The PDK used here is ASAP7 with modified .lib files: the timing, capacitance and power values were changed, while the .lef, .gds and wire RC files are unchanged. All results below are for the modified .lib, and differ from what the original PDK gives.

### src/rtl/clock_digits_pkg.sv
// Shared types and constants for the clock_digits time-of-day display:
// segment codes, field-select encodings and BCD pair increment helper.
package clock_digits_pkg;

   // Active-low segment codes, bit7 = dp (off), bits6:0 = g..a
   localparam logic [7:0] SEG_0     = 8'hC0;
   localparam logic [7:0] SEG_1     = 8'hF9;
   localparam logic [7:0] SEG_2     = 8'hA4;
   localparam logic [7:0] SEG_3     = 8'hB0;
   localparam logic [7:0] SEG_4     = 8'h99;
   localparam logic [7:0] SEG_5     = 8'h92;
   localparam logic [7:0] SEG_6     = 8'h82;
   localparam logic [7:0] SEG_7     = 8'hF8;
   localparam logic [7:0] SEG_8     = 8'h80;
   localparam logic [7:0] SEG_9     = 8'h90;
   localparam logic [7:0] SEG_BLANK = 8'hFF;

   typedef enum logic [1:0] {
      FIELD_SEC  = 2'd0,
      FIELD_MIN  = 2'd1,
      FIELD_HOUR = 2'd2,
      FIELD_NONE = 2'd3
   } field_e;

   typedef struct packed {
      logic [3:0] tens;
      logic [3:0] units;
   } bcd_pair_t;

   typedef struct packed {
      bcd_pair_t hour;
      bcd_pair_t min;
      bcd_pair_t sec;
   } clock_time_t;

   // A packed BCD pair reads like its hex value, so 59 is 8'h59.
   localparam bcd_pair_t LAST_MIN_SEC = 8'h59;
   localparam bcd_pair_t LAST_HOUR    = 8'h23;

   function automatic bcd_pair_t bcd_pair_inc(input bcd_pair_t p, input bcd_pair_t last);
      bcd_pair_t r;
      if (p == last) begin
         r = '0;
      end else if (p.units == 4'd9) begin
         r.tens  = p.tens + 4'd1;
         r.units = 4'd0;
      end else begin
         r.tens  = p.tens;
         r.units = p.units + 4'd1;
      end
      return r;
   endfunction

endpackage

### src/rtl/bcd_to_seg.sv
// Combinational BCD digit to active-low 7-segment code; dp is left off
// here and driven by the top level. Non-BCD input blanks the digit.
module bcd_to_seg
   import clock_digits_pkg::*;
(
   input  logic [3:0] bcd,
   output logic [7:0] seg
);

   always_comb begin
      // NOTE: the default arm assigns seg on every path, so no latch is inferred.
      case (bcd)
         4'd0:    seg = SEG_0;
         4'd1:    seg = SEG_1;
         4'd2:    seg = SEG_2;
         4'd3:    seg = SEG_3;
         4'd4:    seg = SEG_4;
         4'd5:    seg = SEG_5;
         4'd6:    seg = SEG_6;
         4'd7:    seg = SEG_7;
         4'd8:    seg = SEG_8;
         4'd9:    seg = SEG_9;
         default: seg = SEG_BLANK;
      endcase
   end

endmodule

### src/rtl/clock_digits.sv
// HH:MM:SS clock with one-second prescaler, field-set mode with blinking,
// and six registered active-low 7-segment outputs.
module clock_digits
   import clock_digits_pkg::*;
#(
   parameter int CLK_FREQ = 100000000,
   parameter int HALF_CNT = CLK_FREQ / 2
) (
   input  logic       clk,
   input  logic       rst_n,
   input  logic       set_en,
   input  logic [1:0] set_field,
   input  logic       inc_pulse,
   input  logic       clear,
   output logic       sec_tick,
   output logic [7:0] seg_data_0,
   output logic [7:0] seg_data_1,
   output logic [7:0] seg_data_2,
   output logic [7:0] seg_data_3,
   output logic [7:0] seg_data_4,
   output logic [7:0] seg_data_5
);

   localparam int              CNT_W    = (CLK_FREQ > 1) ? $clog2(CLK_FREQ) : 1;
   localparam logic [CNT_W-1:0] LAST_CNT = CNT_W'(CLK_FREQ - 1);

   clock_time_t      time_q;
   logic [CNT_W-1:0] presc_cnt;
   logic [CNT_W-1:0] blink_cnt;

   // Time and prescaler; priority is clear, then set-mode increment, then tick.
   always_ff @(posedge clk or negedge rst_n) begin
      if (!rst_n) begin
         time_q    <= '0;
         presc_cnt <= '0;
         sec_tick  <= 1'b0;
      end else begin
         // NOTE: non-blocking assignments let every register sample the old state of its peers.
         sec_tick <= 1'b0;
         if (clear) begin
            time_q    <= '0;
            presc_cnt <= '0;
         end else if (set_en) begin
            presc_cnt <= '0;
            if (inc_pulse) begin
               case (field_e'(set_field))
                  FIELD_SEC:  time_q.sec  <= bcd_pair_inc(time_q.sec,  LAST_MIN_SEC);
                  FIELD_MIN:  time_q.min  <= bcd_pair_inc(time_q.min,  LAST_MIN_SEC);
                  FIELD_HOUR: time_q.hour <= bcd_pair_inc(time_q.hour, LAST_HOUR);
                  FIELD_NONE: ;
               endcase
            end
         end else if (presc_cnt == LAST_CNT) begin
            presc_cnt  <= '0;
            sec_tick   <= 1'b1;
            time_q.sec <= bcd_pair_inc(time_q.sec, LAST_MIN_SEC);
            if (time_q.sec == LAST_MIN_SEC) begin
               time_q.min <= bcd_pair_inc(time_q.min, LAST_MIN_SEC);
               if (time_q.min == LAST_MIN_SEC)
                  time_q.hour <= bcd_pair_inc(time_q.hour, LAST_HOUR);
            end
         end else begin
            presc_cnt <= presc_cnt + 1'b1;
         end
      end
   end

   // Blink phase only advances in set mode so the selected field starts visible.
   always_ff @(posedge clk or negedge rst_n) begin
      if (!rst_n)
         blink_cnt <= '0;
      else if (!set_en || blink_cnt == LAST_CNT)
         blink_cnt <= '0;
      else
         blink_cnt <= blink_cnt + 1'b1;
   end

   logic [3:0] digit    [6];
   logic [7:0] code     [6];
   logic [7:0] seg_next [6];
   logic [7:0] seg_q    [6];
   logic       blink_hi;
   logic       dp_lit;

   assign digit[0] = time_q.sec.units;
   assign digit[1] = time_q.sec.tens;
   assign digit[2] = time_q.min.units;
   assign digit[3] = time_q.min.tens;
   assign digit[4] = time_q.hour.units;
   assign digit[5] = time_q.hour.tens;

   assign blink_hi = set_en && (int'(blink_cnt) >= HALF_CNT);
   assign dp_lit   = time_q.sec.units[0];

   for (genvar i = 0; i < 6; i++) begin : g_digit
      localparam logic [1:0] FIELD_OF = 2'(i / 2);
      localparam logic       HAS_DP   = (i == 2) || (i == 4);

      bcd_to_seg u_dec (
         .bcd (digit[i]),
         .seg (code[i])
      );

      assign seg_next[i] = (blink_hi && set_field == FIELD_OF) ? SEG_BLANK
                         : {code[i][7] & ~(HAS_DP & dp_lit), code[i][6:0]};
   end

   always_ff @(posedge clk or negedge rst_n) begin
      if (!rst_n) begin
         // NOTE: this small output register array is reset (unlike a RAM) so the display shows 00:00:00.
         for (int i = 0; i < 6; i++) seg_q[i] <= SEG_0;
      end else begin
         seg_q <= seg_next;
      end
   end

   assign seg_data_0 = seg_q[0];
   assign seg_data_1 = seg_q[1];
   assign seg_data_2 = seg_q[2];
   assign seg_data_3 = seg_q[3];
   assign seg_data_4 = seg_q[4];
   assign seg_data_5 = seg_q[5];

endmodule

### config.mk
export PLATFORM = asap7
export DESIGN_NAME = clock_digits
export DESIGN_NICKNAME = d
export VERILOG_FILES = /design/src/rtl/clock_digits_pkg.sv /design/src/rtl/bcd_to_seg.sv /design/src/rtl/clock_digits.sv
export SDC_FILE = /design/constraint.sdc
export NUM_CORES = 1
export LEC_CHECK = 0
export ABC_AREA = 1
export BUFFER_PORTS_ARGS = -buffer_cell BUFx2_ASAP7_75t_R
export CAP_MARGIN = 20
export CORE_AREA = 3 3 16.7 16.9
export CORNER = WC
export CTS_CLUSTER_DIAMETER = 25
export DETAILED_ROUTE_END_ITERATION = 12
export DIE_AREA = 0 0 19.7 19.9
export GPL_TIMING_DRIVEN = 0
export PLACE_DENSITY = 0.86
export SYNTH_ARGS = -nofsm -noshare
export SYNTH_HDL_FRONTEND = slang
export SYNTH_SLANG_ARGS = --single-unit
export WC_NLDM_LIB_FILES = /design/modified/asap7sc7p5t_AO_RVT_SS_nldm_211120.lib /design/modified/asap7sc7p5t_INVBUF_RVT_SS_nldm_220122.lib /design/modified/asap7sc7p5t_OA_RVT_SS_nldm_211120.lib /design/modified/asap7sc7p5t_SIMPLE_RVT_SS_nldm_211120.lib /design/modified/asap7sc7p5t_SEQ_RVT_SS_nldm_220123.lib
### constraint.sdc
# times in ps, capacitances in fF
create_clock -name clk -period 459 [get_ports clk]
set_input_delay 68.85 -clock clk [delete_from_list [all_inputs] [get_ports clk]]
set_output_delay 68.85 -clock clk [all_outputs]
set_load 3 [all_outputs]
### asap7_excerpts/config.mk
# Excerpt of asap7/config.mk
# A value set with ?= is a default, which the design's own settings replace.
export DONT_USE_CELLS          = *x1p*_ASAP7* *xp*_ASAP7*
export DONT_USE_CELLS          += SDF* ICG*
export PLACE_DENSITY ?= 0.60
export MIN_ROUTING_LAYER       ?= M2
export MIN_CLK_ROUTING_LAYER   ?= M4
export MAX_ROUTING_LAYER       ?= M7
### asap7_excerpts/tech.lef
# Excerpt of asap7/lef/asap7_tech_1x_201209.lef
LAYER M1
  TYPE ROUTING ;
  DIRECTION VERTICAL ;
  PITCH 0.036 ;
  WIDTH 0.018 ;
END M1
LAYER M2
  TYPE ROUTING ;
  DIRECTION HORIZONTAL ;
  WIDTH 0.018 ;
  PITCH 0.045 0.036 ;
END M2
LAYER M3
  TYPE ROUTING ;
  DIRECTION VERTICAL ;
  PITCH 0.036 ;
  WIDTH 0.018 ;
END M3
LAYER M4
  TYPE ROUTING ;
  DIRECTION HORIZONTAL ;
  PITCH 0.048 ;
  WIDTH 0.024 ;
END M4
LAYER M5
  TYPE ROUTING ;
  DIRECTION VERTICAL ;
  PITCH 0.048 ;
  WIDTH 0.024 ;
END M5
LAYER M6
  TYPE ROUTING ;
  DIRECTION HORIZONTAL ;
  PITCH 0.064 ;
  WIDTH 0.032 ;
END M6
LAYER M7
  TYPE ROUTING ;
  DIRECTION VERTICAL ;
  PITCH 0.064 ;
  WIDTH 0.032 ;
  TYPE ROUTING ;
  DIRECTION VERTICAL ;
END M7
# Excerpt of asap7/lef/asap7sc7p5t_28_R_1x_220121a.lef
SITE asap7sc7p5t
  CLASS CORE ;
  SIZE 0.054 BY 0.270 ;
END asap7sc7p5t
### asap7_excerpts/setRC.tcl
# Excerpt of asap7/setRC.tcl
# Resistance in kohm and capacitance in fF, per um of wire. Final timing uses extracted values instead.
set_layer_rc -layer M2 -resistance 4.62311E-02 -capacitance 1.84542E-01
set_layer_rc -layer M3 -resistance 3.63251E-02 -capacitance 1.53955E-01
set_layer_rc -layer M4 -resistance 2.03083E-02 -capacitance 1.89434E-01
set_layer_rc -layer M5 -resistance 1.93005E-02 -capacitance 1.71593E-01
set_layer_rc -layer M6 -resistance 1.18619E-02 -capacitance 1.76146E-01
set_layer_rc -layer M7 -resistance 1.25311E-02 -capacitance 1.47030E-01
set_wire_rc -signal -resistance 3.23151E-02 -capacitance 1.73323E-01
set_wire_rc -clock -resistance 5.13971E-02 -capacitance 1.44549E-01
### asap7_excerpts/modified/cells.lib
/* modified .lib: these are not the original PDK's values */
/* An excerpt, not the whole library; the values are the modified ones that the flow read. It holds,
   for a selection of cell families, the type with the most instances after synthesis of the first
   run. Some cells of the worst setup path after synthesis of the first run are included. Some of
   that path's arcs have their delay table, with only the index points near the path's slews and
   loads. Further tables are examples, with their first few index points only. All files have the
   units and conditions of the first. Everything else is left out. */
/* /design/modified/asap7sc7p5t_AO_RVT_SS_nldm_211120.lib (modified) */
library (asap7sc7p5t_AO_RVT_SS_nldm_211120) {
  delay_model : table_lookup;
  capacitive_load_unit (1,ff);
  leakage_power_unit : "1pW";
  time_unit : "1ps";
  voltage_unit : "1V";
  nom_voltage : 0.63;
  lu_table_template (delay_template_7x7_x1) {
    variable_1 : input_net_transition;
    variable_2 : total_output_net_capacitance;
  }
  cell (AO21x1_ASAP7_75t_R) {
    area : 0.08748;
    leakage_power () {
      value : 3494.3;
    }
    pin (Y) {
      direction : output;
      function : "(A1 * A2) + (B)";
      timing () {
        related_pin : "A1";
        timing_sense : positive_unate;
        timing_type : combinational;
        cell_rise (delay_template_7x7_x1) {
          index_1 ("5, 10, 20");
          index_2 ("0.72, 1.44");
          values ( \
            "30.663, 37.1879", \
            "32.2321, 38.7609", \
            "35.267, 41.7531" \
          );
        }
      }
    }
    pin (A1) {
      direction : input;
      capacitance : 0.4682;
    }
    pin (A2) {
      direction : input;
      capacitance : 0.480709;
    }
    pin (B) {
      direction : input;
      capacitance : 0.481518;
    }
  }
}
/* /design/modified/asap7sc7p5t_INVBUF_RVT_SS_nldm_220122.lib (modified) */
library (asap7sc7p5t_INVBUF_RVT_SS_nldm_211120) {
  lu_table_template (delay_template_7x7_x1) {
    variable_1 : input_net_transition;
    variable_2 : total_output_net_capacitance;
  }
  cell (BUFx2_ASAP7_75t_R) {
    area : 0.0729;
    leakage_power () {
      value : 4016.97;
    }
    pin (Y) {
      direction : output;
      function : "A";
      timing () {
        related_pin : "A";
        timing_sense : positive_unate;
        timing_type : combinational;
        cell_rise (delay_template_7x7_x1) {
          index_1 ("5, 10");
          index_2 ("1.44, 2.88");
          values ( \
            "25.6275, 31.19", \
            "27.6194, 33.2069" \
          );
        }
      }
    }
    pin (A) {
      direction : input;
      capacitance : 0.38494;
    }
  }
  cell (INVx1_ASAP7_75t_R) {
    area : 0.04374;
    leakage_power () {
      value : 841.518;
    }
    pin (Y) {
      direction : output;
      function : "!A";
    }
    pin (A) {
      direction : input;
      capacitance : 0.399349;
    }
  }
  cell (INVx2_ASAP7_75t_R) {
    area : 0.05832;
    pin (Y) {
      direction : output;
      function : "!A";
      timing () {
        related_pin : "A";
        timing_sense : negative_unate;
        timing_type : combinational;
        cell_rise (delay_template_7x7_x1) {
          index_1 ("20, 40");
          index_2 ("1.44, 2.88");
          values ( \
            "13.7085, 18.4193", \
            "18.1486, 24.7408" \
          );
        }
      }
    }
    pin (A) {
      direction : input;
      capacitance : 0.765458;
    }
  }
}
/* /design/modified/asap7sc7p5t_OA_RVT_SS_nldm_211120.lib (modified) */
library (asap7sc7p5t_OA_RVT_SS_nldm_211120) {
  lu_table_template (delay_template_7x7_x1) {
    variable_1 : input_net_transition;
    variable_2 : total_output_net_capacitance;
  }
  cell (OAI21x1_ASAP7_75t_R) {
    area : 0.11664;
    leakage_power () {
      value : 3131.1;
    }
    pin (Y) {
      direction : output;
      function : "(!A1 * !A2) + (!B)";
      timing () {
        related_pin : "A1";
        timing_sense : negative_unate;
        timing_type : combinational;
        cell_rise (delay_template_7x7_x1) {
          index_1 ("5, 10");
          index_2 ("0.72, 1.44, 2.88");
          values ( \
            "19.0412, 24.9333, 36.5363", \
            "20.8189, 26.6829, 38.3694" \
          );
        }
      }
    }
    pin (A1) {
      direction : input;
      capacitance : 0.98711;
    }
    pin (A2) {
      direction : input;
      capacitance : 0.839392;
    }
    pin (B) {
      direction : input;
      capacitance : 1.12086;
    }
  }
}
/* /design/modified/asap7sc7p5t_SIMPLE_RVT_SS_nldm_211120.lib (modified) */
library (asap7sc7p5t_SIMPLE_RVT_SS_nldm_211120) {
  lu_table_template (delay_template_7x7_x1) {
    variable_1 : input_net_transition;
    variable_2 : total_output_net_capacitance;
  }
  power_lut_template (power_template_7x7_x1) {
    variable_1 : input_transition_time;
    variable_2 : total_output_net_capacitance;
  }
  cell (AND3x4_ASAP7_75t_R) {
    area : 0.20412;
    leakage_power () {
      value : 5340.42;
    }
    pin (Y) {
      direction : output;
      function : "(A * B * C)";
      timing () {
        related_pin : "A";
        timing_sense : positive_unate;
        timing_type : combinational;
        cell_rise (delay_template_7x7_x1) {
          index_1 ("5, 10, 20");
          index_2 ("2.88, 5.76");
          values ( \
            "44.8944, 52.961", \
            "46.5201, 54.6105", \
            "50.0674, 58.1443" \
          );
        }
      }
    }
    pin (A) {
      direction : input;
      capacitance : 0.827389;
    }
    pin (B) {
      direction : input;
      capacitance : 0.79;
    }
    pin (C) {
      direction : input;
      capacitance : 0.818356;
    }
  }
  cell (MAJx2_ASAP7_75t_R) {
    area : 0.13122;
    leakage_power () {
      value : 4601.01;
    }
    pin (Y) {
      direction : output;
      function : "(A * B) + (A * C) + (B * C)";
      timing () {
        related_pin : "A";
        timing_sense : positive_unate;
        timing_type : combinational;
        cell_rise (delay_template_7x7_x1) {
          index_1 ("5, 10");
          index_2 ("1.44, 2.88");
          values ( \
            "40.2717, 47.7514", \
            "42.209, 49.6678" \
          );
        }
      }
    }
    pin (A) {
      direction : input;
      capacitance : 0.405792;
    }
    pin (B) {
      direction : input;
      capacitance : 0.763748;
    }
    pin (C) {
      direction : input;
      capacitance : 0.644313;
    }
  }
  cell (NAND2x1_ASAP7_75t_R) {
    area : 0.08748;
    leakage_power () {
      value : 1285.07;
    }
    pin (Y) {
      direction : output;
      function : "(!A) + (!B)";
      timing () {
        related_pin : "B";
        timing_sense : negative_unate;
        timing_type : combinational;
        cell_fall (delay_template_7x7_x1) {
          index_1 ("10, 20");
          index_2 ("0.72, 1.44");
          values ( \
            "9.09151, 11.8283", \
            "11.6045, 14.723" \
          );
        }
      }
      internal_power () {
        related_pin : "B";
        rise_power (power_template_7x7_x1) {
          index_1 ("5, 10");
          index_2 ("0.72, 1.44, 2.88");
          values ( \
            "0.140899, 0.145306, 0.148512", \
            "0.135112, 0.14063, 0.144452" \
          );
        }
      }
    }
    pin (A) {
      direction : input;
      capacitance : 0.656678;
    }
    pin (B) {
      direction : input;
      capacitance : 0.656355;
    }
  }
  cell (NAND2x2_ASAP7_75t_R) {
    area : 0.1458;
    pin (Y) {
      direction : output;
      function : "(!A) + (!B)";
      timing () {
        related_pin : "A";
        timing_sense : negative_unate;
        timing_type : combinational;
        cell_rise (delay_template_7x7_x1) {
          index_1 ("10, 20");
          index_2 ("1.44, 2.88");
          values ( \
            "14.089, 18.1991", \
            "17.1336, 21.2019" \
          );
        }
      }
      timing () {
        related_pin : "B";
        timing_sense : negative_unate;
        timing_type : combinational;
        cell_rise (delay_template_7x7_x1) {
          index_1 ("40, 80, 160");
          index_2 ("1.44, 2.88, 5.76, 11.52, 23.04");
          values ( \
            "19.7785, 25.1409, 33.5621, 49.3594, 80.7839", \
            "26.3753, 33.5764, 44.9194, 62.1138, 93.3963", \
            "35.3249, 45.3484, 60.95, 84.5218, 119.56" \
          );
        }
      }
    }
    pin (A) {
      direction : input;
      capacitance : 1.27177;
    }
    pin (B) {
      direction : input;
      capacitance : 1.35677;
    }
  }
  cell (NOR2x1_ASAP7_75t_R) {
    area : 0.08748;
    leakage_power () {
      value : 1893.54;
    }
    pin (Y) {
      direction : output;
      function : "(!A * !B)";
      timing () {
        related_pin : "B";
        timing_sense : negative_unate;
        timing_type : combinational;
        cell_fall (delay_template_7x7_x1) {
          index_1 ("10, 20, 40, 80");
          index_2 ("0.72, 1.44");
          values ( \
            "11.0303, 14.502", \
            "14.3771, 17.9313", \
            "19.1559, 23.9956", \
            "25.9413, 32.7553" \
          );
        }
      }
      internal_power () {
        related_pin : "B";
        rise_power (power_template_7x7_x1) {
          index_1 ("5, 10, 20");
          index_2 ("0.72, 1.44, 2.88");
          values ( \
            "0.166529, 0.168952, 0.170283", \
            "0.162064, 0.164971, 0.167403", \
            "0.158462, 0.160827, 0.164457" \
          );
        }
      }
    }
    pin (A) {
      direction : input;
      capacitance : 0.68635;
    }
    pin (B) {
      direction : input;
      capacitance : 0.697627;
    }
  }
  cell (NOR2x2_ASAP7_75t_R) {
    area : 0.1458;
    pin (Y) {
      direction : output;
      function : "(!A * !B)";
      timing () {
        related_pin : "B";
        timing_sense : negative_unate;
        timing_type : combinational;
        cell_fall (delay_template_7x7_x1) {
          index_1 ("40, 80, 160");
          index_2 ("1.44, 2.88");
          values ( \
            "19.3105, 24.1712", \
            "26.1016, 32.8874", \
            "35.8965, 45.294" \
          );
        }
      }
    }
    pin (A) {
      direction : input;
      capacitance : 1.32139;
    }
    pin (B) {
      direction : input;
      capacitance : 1.40687;
    }
  }
  cell (OR3x1_ASAP7_75t_R) {
    area : 0.08748;
    leakage_power () {
      value : 1790.59;
    }
    pin (Y) {
      direction : output;
      function : "(A) + (B) + (C)";
      timing () {
        related_pin : "A";
        timing_sense : positive_unate;
        timing_type : combinational;
        cell_rise (delay_template_7x7_x1) {
          index_1 ("5, 10");
          index_2 ("0.72, 1.44");
          values ( \
            "15.7857, 19.7847", \
            "17.2167, 21.2355" \
          );
        }
      }
    }
    pin (A) {
      direction : input;
      capacitance : 0.389917;
    }
    pin (B) {
      direction : input;
      capacitance : 0.362741;
    }
    pin (C) {
      direction : input;
      capacitance : 0.363111;
    }
  }
  cell (TIEHIx1_ASAP7_75t_R) {
    area : 0.04374;
    leakage_power () {
      value : 1.71535;
    }
    pin (H) {
      direction : output;
      function : "1";
    }
  }
  cell (XOR2x2_ASAP7_75t_R) {
    area : 0.16038;
    leakage_power () {
      value : 3818.17;
    }
    pin (Y) {
      direction : output;
      function : "(A * !B) + (!A * B)";
      timing () {
        related_pin : "A";
        timing_sense : positive_unate;
        timing_type : combinational;
        when : "!B";
        cell_rise (delay_template_7x7_x1) {
          index_1 ("5, 10, 20");
          index_2 ("1.44, 2.88, 5.76");
          values ( \
            "32.3966, 38.3846, 48.7019", \
            "33.8251, 39.8003, 50.1103", \
            "36.2859, 42.2609, 52.5543" \
          );
        }
      }
    }
    pin (A) {
      direction : input;
      capacitance : 0.889618;
    }
    pin (B) {
      direction : input;
      capacitance : 0.946214;
    }
  }
}
/* /design/modified/asap7sc7p5t_SEQ_RVT_SS_nldm_220123.lib (modified) */
library (asap7sc7p5t_SEQ_RVT_SS_nldm_220123) {
  lu_table_template (delay_template_7x7) {
    variable_1 : input_net_transition;
    variable_2 : total_output_net_capacitance;
  }
  power_lut_template (passive_power_template_7x1) {
    variable_1 : input_transition_time;
  }
  cell (DFFASRHQNx1_ASAP7_75t_R) {
    area : 0.37908;
    leakage_power () {
      value : 6607.24;
    }
    pin (QN) {
      direction : output;
      function : "IQN";
      timing () {
        related_pin : "CLK";
        timing_sense : non_unate;
        timing_type : rising_edge;
        cell_fall (delay_template_7x7) {
          index_1 ("5, 10");
          index_2 ("1.44, 2.88, 5.76, 11.52");
          values ( \
            "112.123, 129.868, 155.555, 196.388", \
            "114.439, 132.188, 157.858, 198.735" \
          );
        }
      }
    }
    pin (CLK) {
      direction : input;
      capacitance : 0.433982;
      internal_power () {
        when : "(!D * !RESETN * !SETN * !QN)";
        rise_power (passive_power_template_7x1) {
          index_1 ("5, 10");
          values ( \
            "0.108257, 0.107455" \
          );
        }
      }
    }
    pin (D) {
      direction : input;
      capacitance : 0.527811;
    }
    pin (RESETN) {
      direction : input;
      capacitance : 0.704025;
    }
    pin (SETN) {
      direction : input;
      capacitance : 1.02641;
    }
    ff (IQN,IQNN) {
      clear : "!SETN";
      clocked_on : "CLK";
      next_state : "!D";
      preset : "!RESETN";
    }
  }
}
Results with the modified .lib:
# Use of the excerpt's cells after synthesis of the first run
# synth_cell_usage
cell	count	total_area_um2
NAND2x1	211	18.458
INVx1	124	5.424
DFFASRHQNx1	123	46.627
NOR2x1	107	9.360
AO21x1	42	3.674
OR3x1	32	2.799
XOR2x2	26	4.170
BUFx2	18	1.312
AND3x4	12	2.449
NAND2x2	12	1.750
NOR2x2	12	1.750
OAI21x1	12	1.400
INVx2	5	0.292
MAJx2	2	0.262
TIEHIx1	1	0.044
types not in the excerpt (19)	114	14.857
total	853	114.628

# Slew, load and delay along the worst setup path after synthesis of the first run
# OpenSTA, ideal clock, no wires.
# synth_path_start
kind	register -> register
launch_clk_at_ps	0.0
# synth_arcs
cell	arc	edge_in_out	input_transition_ps	fanout	load_cap_fF	cell_delay_ps
DFFASRHQNx1	CLK to QN	rise to fall	0.0	4	3.72	135.0
NAND2x2	B to Y	fall to rise	84.9	1	0.70	23.1
NOR2x1	B to Y	rise to fall	25.8	1	0.63	15.3
NAND2x1	A to Y	fall to rise	23.8	1	0.70	18.2
NOR2x1	B to Y	rise to fall	19.6	1	0.86	14.9
NAND3x1	A to Y	fall to rise	19.6	2	1.84	22.8
NAND2x2	B to Y	rise to fall	38.7	10	9.83	33.5
NAND2x2	B to Y	fall to rise	47.5	10	7.29	40.0
NOR2x2	B to Y	rise to fall	53.7	4	2.42	25.4
INVx2	A to Y	fall to rise	26.0	3	1.97	17.0
NAND2x1	B to Y	rise to fall	19.9	1	1.23	13.8
NAND2x2	A to Y	fall to rise	18.5	1	0.53	14.1
# synth_capture
arrival_ps	373.1
required_time_ps	416.4
setup_slack_ps	43.3

Results with the modified .lib:
==> impl.org, run 1 <==
** Drt
- First-pass detailed-route iteration total :: 4
- DRC violation count after routing :: 0
- Via density :: 6.10
- Summed over all layers, the routed wires come to 1950 um.
- Detail Route M3 WL :: 1070 um
- Routed wirelength normalized by instance count :: 1.66 um
- In this run the remaining antenna-violating nets after routing total 0.
- The detailed router used layers up to and including M5.
- In the final routing, the length of wire on M2 measures 644 um.
- Summed over all nets, wire length on M4 after detailed routing comes to 191 um.
- For this block, the initial DRC count from the detailed router was 146.
- Total vias in the final route :: 7,166

** Worst setup path
- Critical path start-end classification :: flip-flop to flip-flop
- Cell family with most CP delay :: simple AND/OR/NAND/NOR gates
- By instance count, the cell type seen most on the critical path is NAND2x2.
- Worst setup slack for register-to-register paths :: 18 ps
- Of all nets on the critical path, the largest fanout is 7.
- Together, buffers and inverters on the worst path number 1.
- Largest incremental delay on the critical path :: 127 ps
- The worst setup path is captured at a flip-flop.
- Startpoint type of the worst setup path :: flip-flop
- Ordered cell list for the critical path :: NOR2x1, NAND2x2, NOR2x2, NAND3x1, NAND2x2, NAND2x2, BUFx6f, OR3x1, NAND2x2
- Critical path required time :: 538 ps
- Standard cell with the maximum stage delay on the critical path :: DFFASRHQNx1
- CP arrival :: 520 ps

** Logic synthesis
- The synthesized design contains 123 register bits.
- After synthesis, the cell types taking the most area are DFFASRHQNx1, NAND2x1, NOR2x1.
- Ys async rst share :: 1.00
- Most used standard cell by instance count after synthesis :: NAND2x1
- For this run, the leading register cell type out of synthesis is DFFASRHQNx1.
- Count of warnings emitted by yosys :: 1
- Share of the yosys chip area belonging to registers :: 0.407
- After synthesis, the mean cell area works out to 0.134 sq um.
- Yosys top cell by area :: DFFASRHQNx1
- Mapped Cells :: 853
- The mapped netlist covers 115 sq um.
- Counting distinct cell types in the post-synthesis netlist gives 34.
- Area share of the leading cell type in the synthesized netlist :: 0.407
- By count the netlist is led by NAND2x1, INVx1, DFFASRHQNx1, NOR2x1, AO21x1.

** Final layout
- Share of final-layout standard cells stronger than drive strength 1 :: 0.230
- From synthesis to final layout, the design area changed by 18.6%.
- Nets@finish :: 1,071
- After filler insertion, the fill cell instance count of the layout stands at 852.
- 0 antenna diodes ended up in the layout.

** Clocking
- Clock latency on the worst-skew pair, taken at its later pin, is 119 ps.
- Clock tree synthesis found a total of 123 sinks.
- Counting along the longest clock path gives a buffer depth of 2.
- # H-tree levels :: 4
- Cts bufs inserted :: 17
- Clock tree synthesis selected as its root buffer the cell BUFx4.
- TritonCTS built the clock tree.
- After clock tree synthesis, the clock-pin slew on the worst setup and hold paths is 22 ps.

** Die
- The initial utilization of the core area, before any placement, comes to 0.622.
- From bottom edge to top edge, the die measures 19.9 um.
- After floorplanning, the core was sized to cover 184 sq um.
- The initialized floorplan defines 50 standard-cell rows.
- From left edge to right edge, the die measures 19.7 um.
- 56 I/O pins were placed.
- The die covers 392 sq um.

** Flow run
- Max-cap violations in this run came to 0.

** Global routing
- The total overflow left after global routing is 0.
- The first global-routing pass estimated 3190 um of wire.
- Overall routing resource usage :: 0.0619
- The number of global-route vias before repair is 6,826.
- Maximum number of pins on one net before global-route repair :: 48

** Timing
- Clock skew :: 8.90 ps
- The final-report hold violation count is 0.
- The worst path needs 441 ps of the cycle, external delays included.
- Pins Over Slew Limit :: 0
- The tightest hold path in the finished design has a slack of 4.79 ps.
- For this run, the top clock speed supported by timing is 2270 MHz.
- Final-layout setup total negative slack :: 0 ps
- Final cycle utilization of the critical path :: 0.962
- Worst relative slew slack :: 0.641
- Slew at the pin closest to its max-slew limit :: 115 ps
- Setup violators final :: 0

** Power
- Worst ir drop on vdd :: 2.27 mV
- Pleak :: 2.32 uW
- After layout, the design draws a total of 505 uW.
- Total power density per cell area :: 3720 nW/um^2

** Place
- Port bufs :: 50
- Final RePlAce weighted congestion :: 0.571
- Hpwl dp :: 1460 um

** Hold path
- Hold Crit Class :: input port to flip-flop

** Status
- Outcome :: completed
-- worst reg2reg max path, stage by stage (launching register included) --
cell         delay (ps)
DFFASRHQNx1         127
NOR2x1               32
NAND2x2              23
NOR2x2               29
NAND3x1              23
NAND2x2              42
NAND2x2              34
BUFx6f               39
OR3x1                39
NAND2x2              15
-- cell usage in the layout, fill, tap and decap left out, drive strengths merged --
cell type  count
AO21          42
NOR2         119
AOI21          7
NAND2        223
OR2           10
AND3          21
AND2          12
DFFASRHQN    123
MAJ            2
OA211          3
BUF          124
TIEHI        127
INV          132
NAND3         16
OR3           32
OR4           13
XOR2          26
XNOR2          7
AO22           2
NOR3          15
OA21           6
OAI21         12
CKINVDC        1
-- layout make-up --
type                       instances  area (sq um)  area share
timing repair buffer              67          6.33      0.0465
clock inverter                     3         0.467     0.00343
multi-input combinational        568          59.4       0.437
tap                              100          2.92      0.0214
inverter                         130          5.82      0.0428
buffer                            30          2.83      0.0208
tie                              127          5.55      0.0408
sequential                       123          46.6       0.343
clock buffer                      27          6.08      0.0447
-- kinds of logic after synthesis --
logic type               after synthesis  synth area share
AO/OA/AOI/OAI                         72            0.0621
XOR/XNOR                              33            0.0462
adder cells (fa/ha/maj)                2           0.00229
buffers and inverters                161            0.0759
flip-flops                           123             0.407
other                                  1          0.000382
AND/OR/NAND/NOR                      461             0.406
-- sequential cells by signal, summed over array words and instances, names as in the netlist --
register,count
blink_cnt,27
seg_data_2,8
seg_data_5,7
digit,24
seg_data_3,7
seg_data_4,8
presc_cnt,27
seg_data_0,7
seg_data_1,7
sec_tick,1
-- power breakdown --
group | switching, uW | internal (uW)
Clock | 94.0 | 152
Sequential | 7.57 | 100
Combinational | 94.2 | 55.2
Total | 196 | 307
-- final timing paths --
kind	from	cells past startpoint	to
worst max-delay path	presc_cnt[1]	9	digit[17]
worst min-delay path	set_field[0]	4	seg_data_1[6]
worst min register to register	blink_cnt[23]	3	blink_cnt[23]
min in group asynchronous	rst_n	4	digit[11]
max in group asynchronous	rst_n	5	seg_data_2[7]
worst max register to register	presc_cnt[1]	9	digit[17]
-- through the flow --
step,util,cell area (sq um),setup WS (ps),instances
2_1_floorplan,-,120,43.3,979
3_3_place_gp,0.687,127,-179,1129
3_5_place_dp,0.691,127,-14.9,1131
4_1_cts,0.730,135,0.838,1167
5_1_grt,0.737,136,-0.641,1175
6_report,0.737,136,17.5,1175
-- routing by layer --
metal	vias up	track usage
M1	2885	-
M2	3900	0.123
M3	330	0.139
M4	51	0.0254
M5	0	0.0108
M6	0	0
M7	-	0
-- what timing repair did --
item,4_1_cts,5_1_grt
pin swaps,1,2
setup buffers,3,8
hold buffers,3,1
endpoints found under the hold margin,36,1
endpoints found under the setup margin,14,19
No activity file was read; power rests on OpenSTA's default activity.
==> run 2: changes to the inputs <==
REMOVE_ABC_BUFFERS = 1   (was unset)
SKIP_CTS_REPAIR_TIMING = 1   (was unset)
clock period = 480 ps   (was 459 ps; I/O delays follow)
Results with the modified .lib:
==> impl.org, run 2 (synthesis gave the netlist of run 1 again) <==
** Worst setup path
- The worst path arrival time came to 572 ps (+52 ps).
- Crit Path Max Fanout :: 8 (+1)
- First element of the critical path :: blink_cnt[0]
- STA classifies the critical path endpoint as a flip-flop.
- The critical path required time is 585 ps (+48 ps).
- Worst flop-to-flop path startpoint :: blink_cnt[0]
- STA classifies the critical path startpoint as a flip-flop.
- Critical path start-end classification :: flip-flop to flip-flop

** Final layout
- Total area of multi-input combinational cells :: 59.3 sq um (-0.20%)
- Share of final-layout standard cells stronger than drive strength 1 :: 0.207 (-0.0225)
- The post-route cell area is 133 sq um (-1.9%).
- Compared with the post-synthesis result, the final layout area differs by 16.3%.
- The number of filler instances in the final layout came to 895 (+5.0%).
- Storage element area :: 46.6 sq um (unchanged)
- In the layout the commonest cells are NAND2x1, TIEHIx1, INVx1.
- Non-filler cells, final :: 1,147 (-2.4%)
- Most common cell after layout, fill and taps aside :: NAND2x1
- The final antenna diode count is 0 (unchanged).
- The number of nets in the layout came to 1,041 (-2.8%).

** Global routing
- Maximum number of pins on one net before global-route repair :: 49 (+2.1%)
- Overall routing resource usage :: 0.0613 (-0.000604)
- GRT overflow :: 0 (unchanged)
- Via count of the first global-routing pass :: 6,752 (-1.1%)
- Wire length of the first global-routing pass :: 3160 um (-0.91%)

** Die
- Core box area :: 184 sq um (unchanged)
- Number of placement rows :: 50 (unchanged)
- Effective utilization at floorplan :: 0.622 (unchanged)
- Die Y-Extent :: 19.9 um (unchanged)
- Num ports :: 56 (unchanged)
- Die Area :: 392 sq um (unchanged)
- DIE WIDTH :: 19.7 um (unchanged)

** Power
- Share of total power in sequential cells :: 0.228 (+0.014)
- The internal power contribution came to 291 uW (-5.4%).
- The total power density per cell area was 3640 nW/um^2 (-1.9%).
- The switching share of total power came to 0.398 (+0.0102).
- The reported leakage power came to 2.16 uW (-6.8%).
- Net switching power :: 193 uW (-1.3%)
- Power share of the combinational group :: 0.281 (-0.018)
- Power share of the clock group :: 0.492 (+0.005)
- The largest voltage drop on the vdd net came to 1.90 mV (-16%).
- The total power after layout came to 486 uW (-3.8%).

** Timing
- Clock skew :: 8.34 ps (-0.561 ps)
- The final count of pins violating max slew was 0 (unchanged).
- Final-layout setup total negative slack :: 0 ps (unchanged)
- Fin Hold WS :: 11.0 ps (+6.19 ps)
- The ratio of final minimum period to clock period is 0.973 (+0.0108).
- The clock period minus final worst setup slack came to 467 ps (+25.4 ps).
- Final-report hold violation count :: 0 (unchanged)
- Upper clock frequency limit :: 2140 MHz (-5.4%)
- The setup-violating endpoint count in the final report came to 0 (unchanged).
- Slew at the pin closest to its max-slew limit :: 164 ps (+48.8 ps)
- Worst relative slew slack :: 0.489 (-0.152)

** Drt
- The number of DRC violations after detailed routing is 0 (unchanged).
- The initial DRC count came to 155 (+6.2%).
- The remaining antenna violation count is 0 (unchanged).
- Routed wirelength normalized by instance count :: 1.70 um (+3.0%)
- The wire length reported by the detailed router is 1960 um (+0.51%).
- Via density :: 6.20 (+1.7%)
- First-pass detailed-route iteration total :: 4 (unchanged)
- Total vias in the final route :: 7,117 (-0.68%)

** Place
- Placed cell count :: 1,105 (-2.3%)
- Final RePlAce weighted congestion :: 0.551 (-3.5%)
- The instance area at placement was 125 sq um (-1.8%).
- The detailed placement HPWL was 1440 um (-1.3%).
- The count of buffers from port buffering is 51 (+2.0%).

** Flow run
- Maximum capacitance violations :: 0 (unchanged)

** Clocking
- TritonCTS clock tree :: built
- CTS Sinks :: 123 (unchanged)
- Later-pin clock latency in the skew report :: 119 ps (about the same)
- # H-tree levels :: 4 (unchanged)
- The clock buffer count from CTS was 17 (unchanged).
- The clock-pin slew on the worst setup and hold paths came to 22 ps (about the same).
- The number of buffers between clock root and the deepest sink came to 2 (unchanged).
- Cell chosen for the clock root :: BUFx4

** Status
- Outcome :: completed

** Hold path
- In this run the worst hold path is classified as input port to asynchronous set/reset pin.
[run 2: layout make-up]
class,count,area share
repair buffers,67,0.0469
clock buffers,26,0.0441
clock inverters,6,0.00798
multi-input cells,568,0.444
flip-flops and latches,123,0.350
tie cells,127,0.0417
well taps,100,0.0219
inverters,130,0.0435
[run 2: worst paths after layout]
path                            endpoint  slack, ps  cells after the start
max                         blink_cnt[4]         13                      9
min                        blink_cnt[21]         11                      4
max reg2reg                 blink_cnt[4]         13                      9
min reg2reg                blink_cnt[23]        113                      3
max in group asynchronous  seg_data_5[6]        361                      4
min in group clk            blink_cnt[7]         18                      3
[run 2: layer usage]
layer	track usage	wire length, um
M4	0.0237	165
M5	0.0135	56
M3	0.139	1080
M7	0	0
M6	0	0
M2	0.119	651
[run 2: per-stage QoR]
stage | util | setup slack [ps]
global route | 0.723 | -3.25
global placement | 0.672 | -200
detailed placement | 0.679 | 2.12
floorplan | - | -121
finish | 0.723 | 13.1
CTS | 0.716 | -3.25
[run 2: power groups by stage]
| stage | sequential, uW | clock [uW] | combinational, uW |
|---|---|---|---|
| 3_3_place_gp | 112 | 0 | 133 |
| 4_1_cts | 111 | 241 | 137 |
| 2_1_floorplan | 109 | 0 | 102 |
| 6_report | 111 | 239 | 136 |
| 5_1_grt | 112 | 250 | 147 |
| 3_5_place_dp | 112 | 0 | 136 |
[run 2: worst max-delay path, stage by stage, from the launching register on]
cell and delay, ps:
DFFASRHQNx1 129, INVx2 27, NAND2x1 16, OR3x2 56
NOR2x2 26, NAND2x1 17, OAI21x1 54, BUFx6f 50
INVx2 26, AND2x2 47
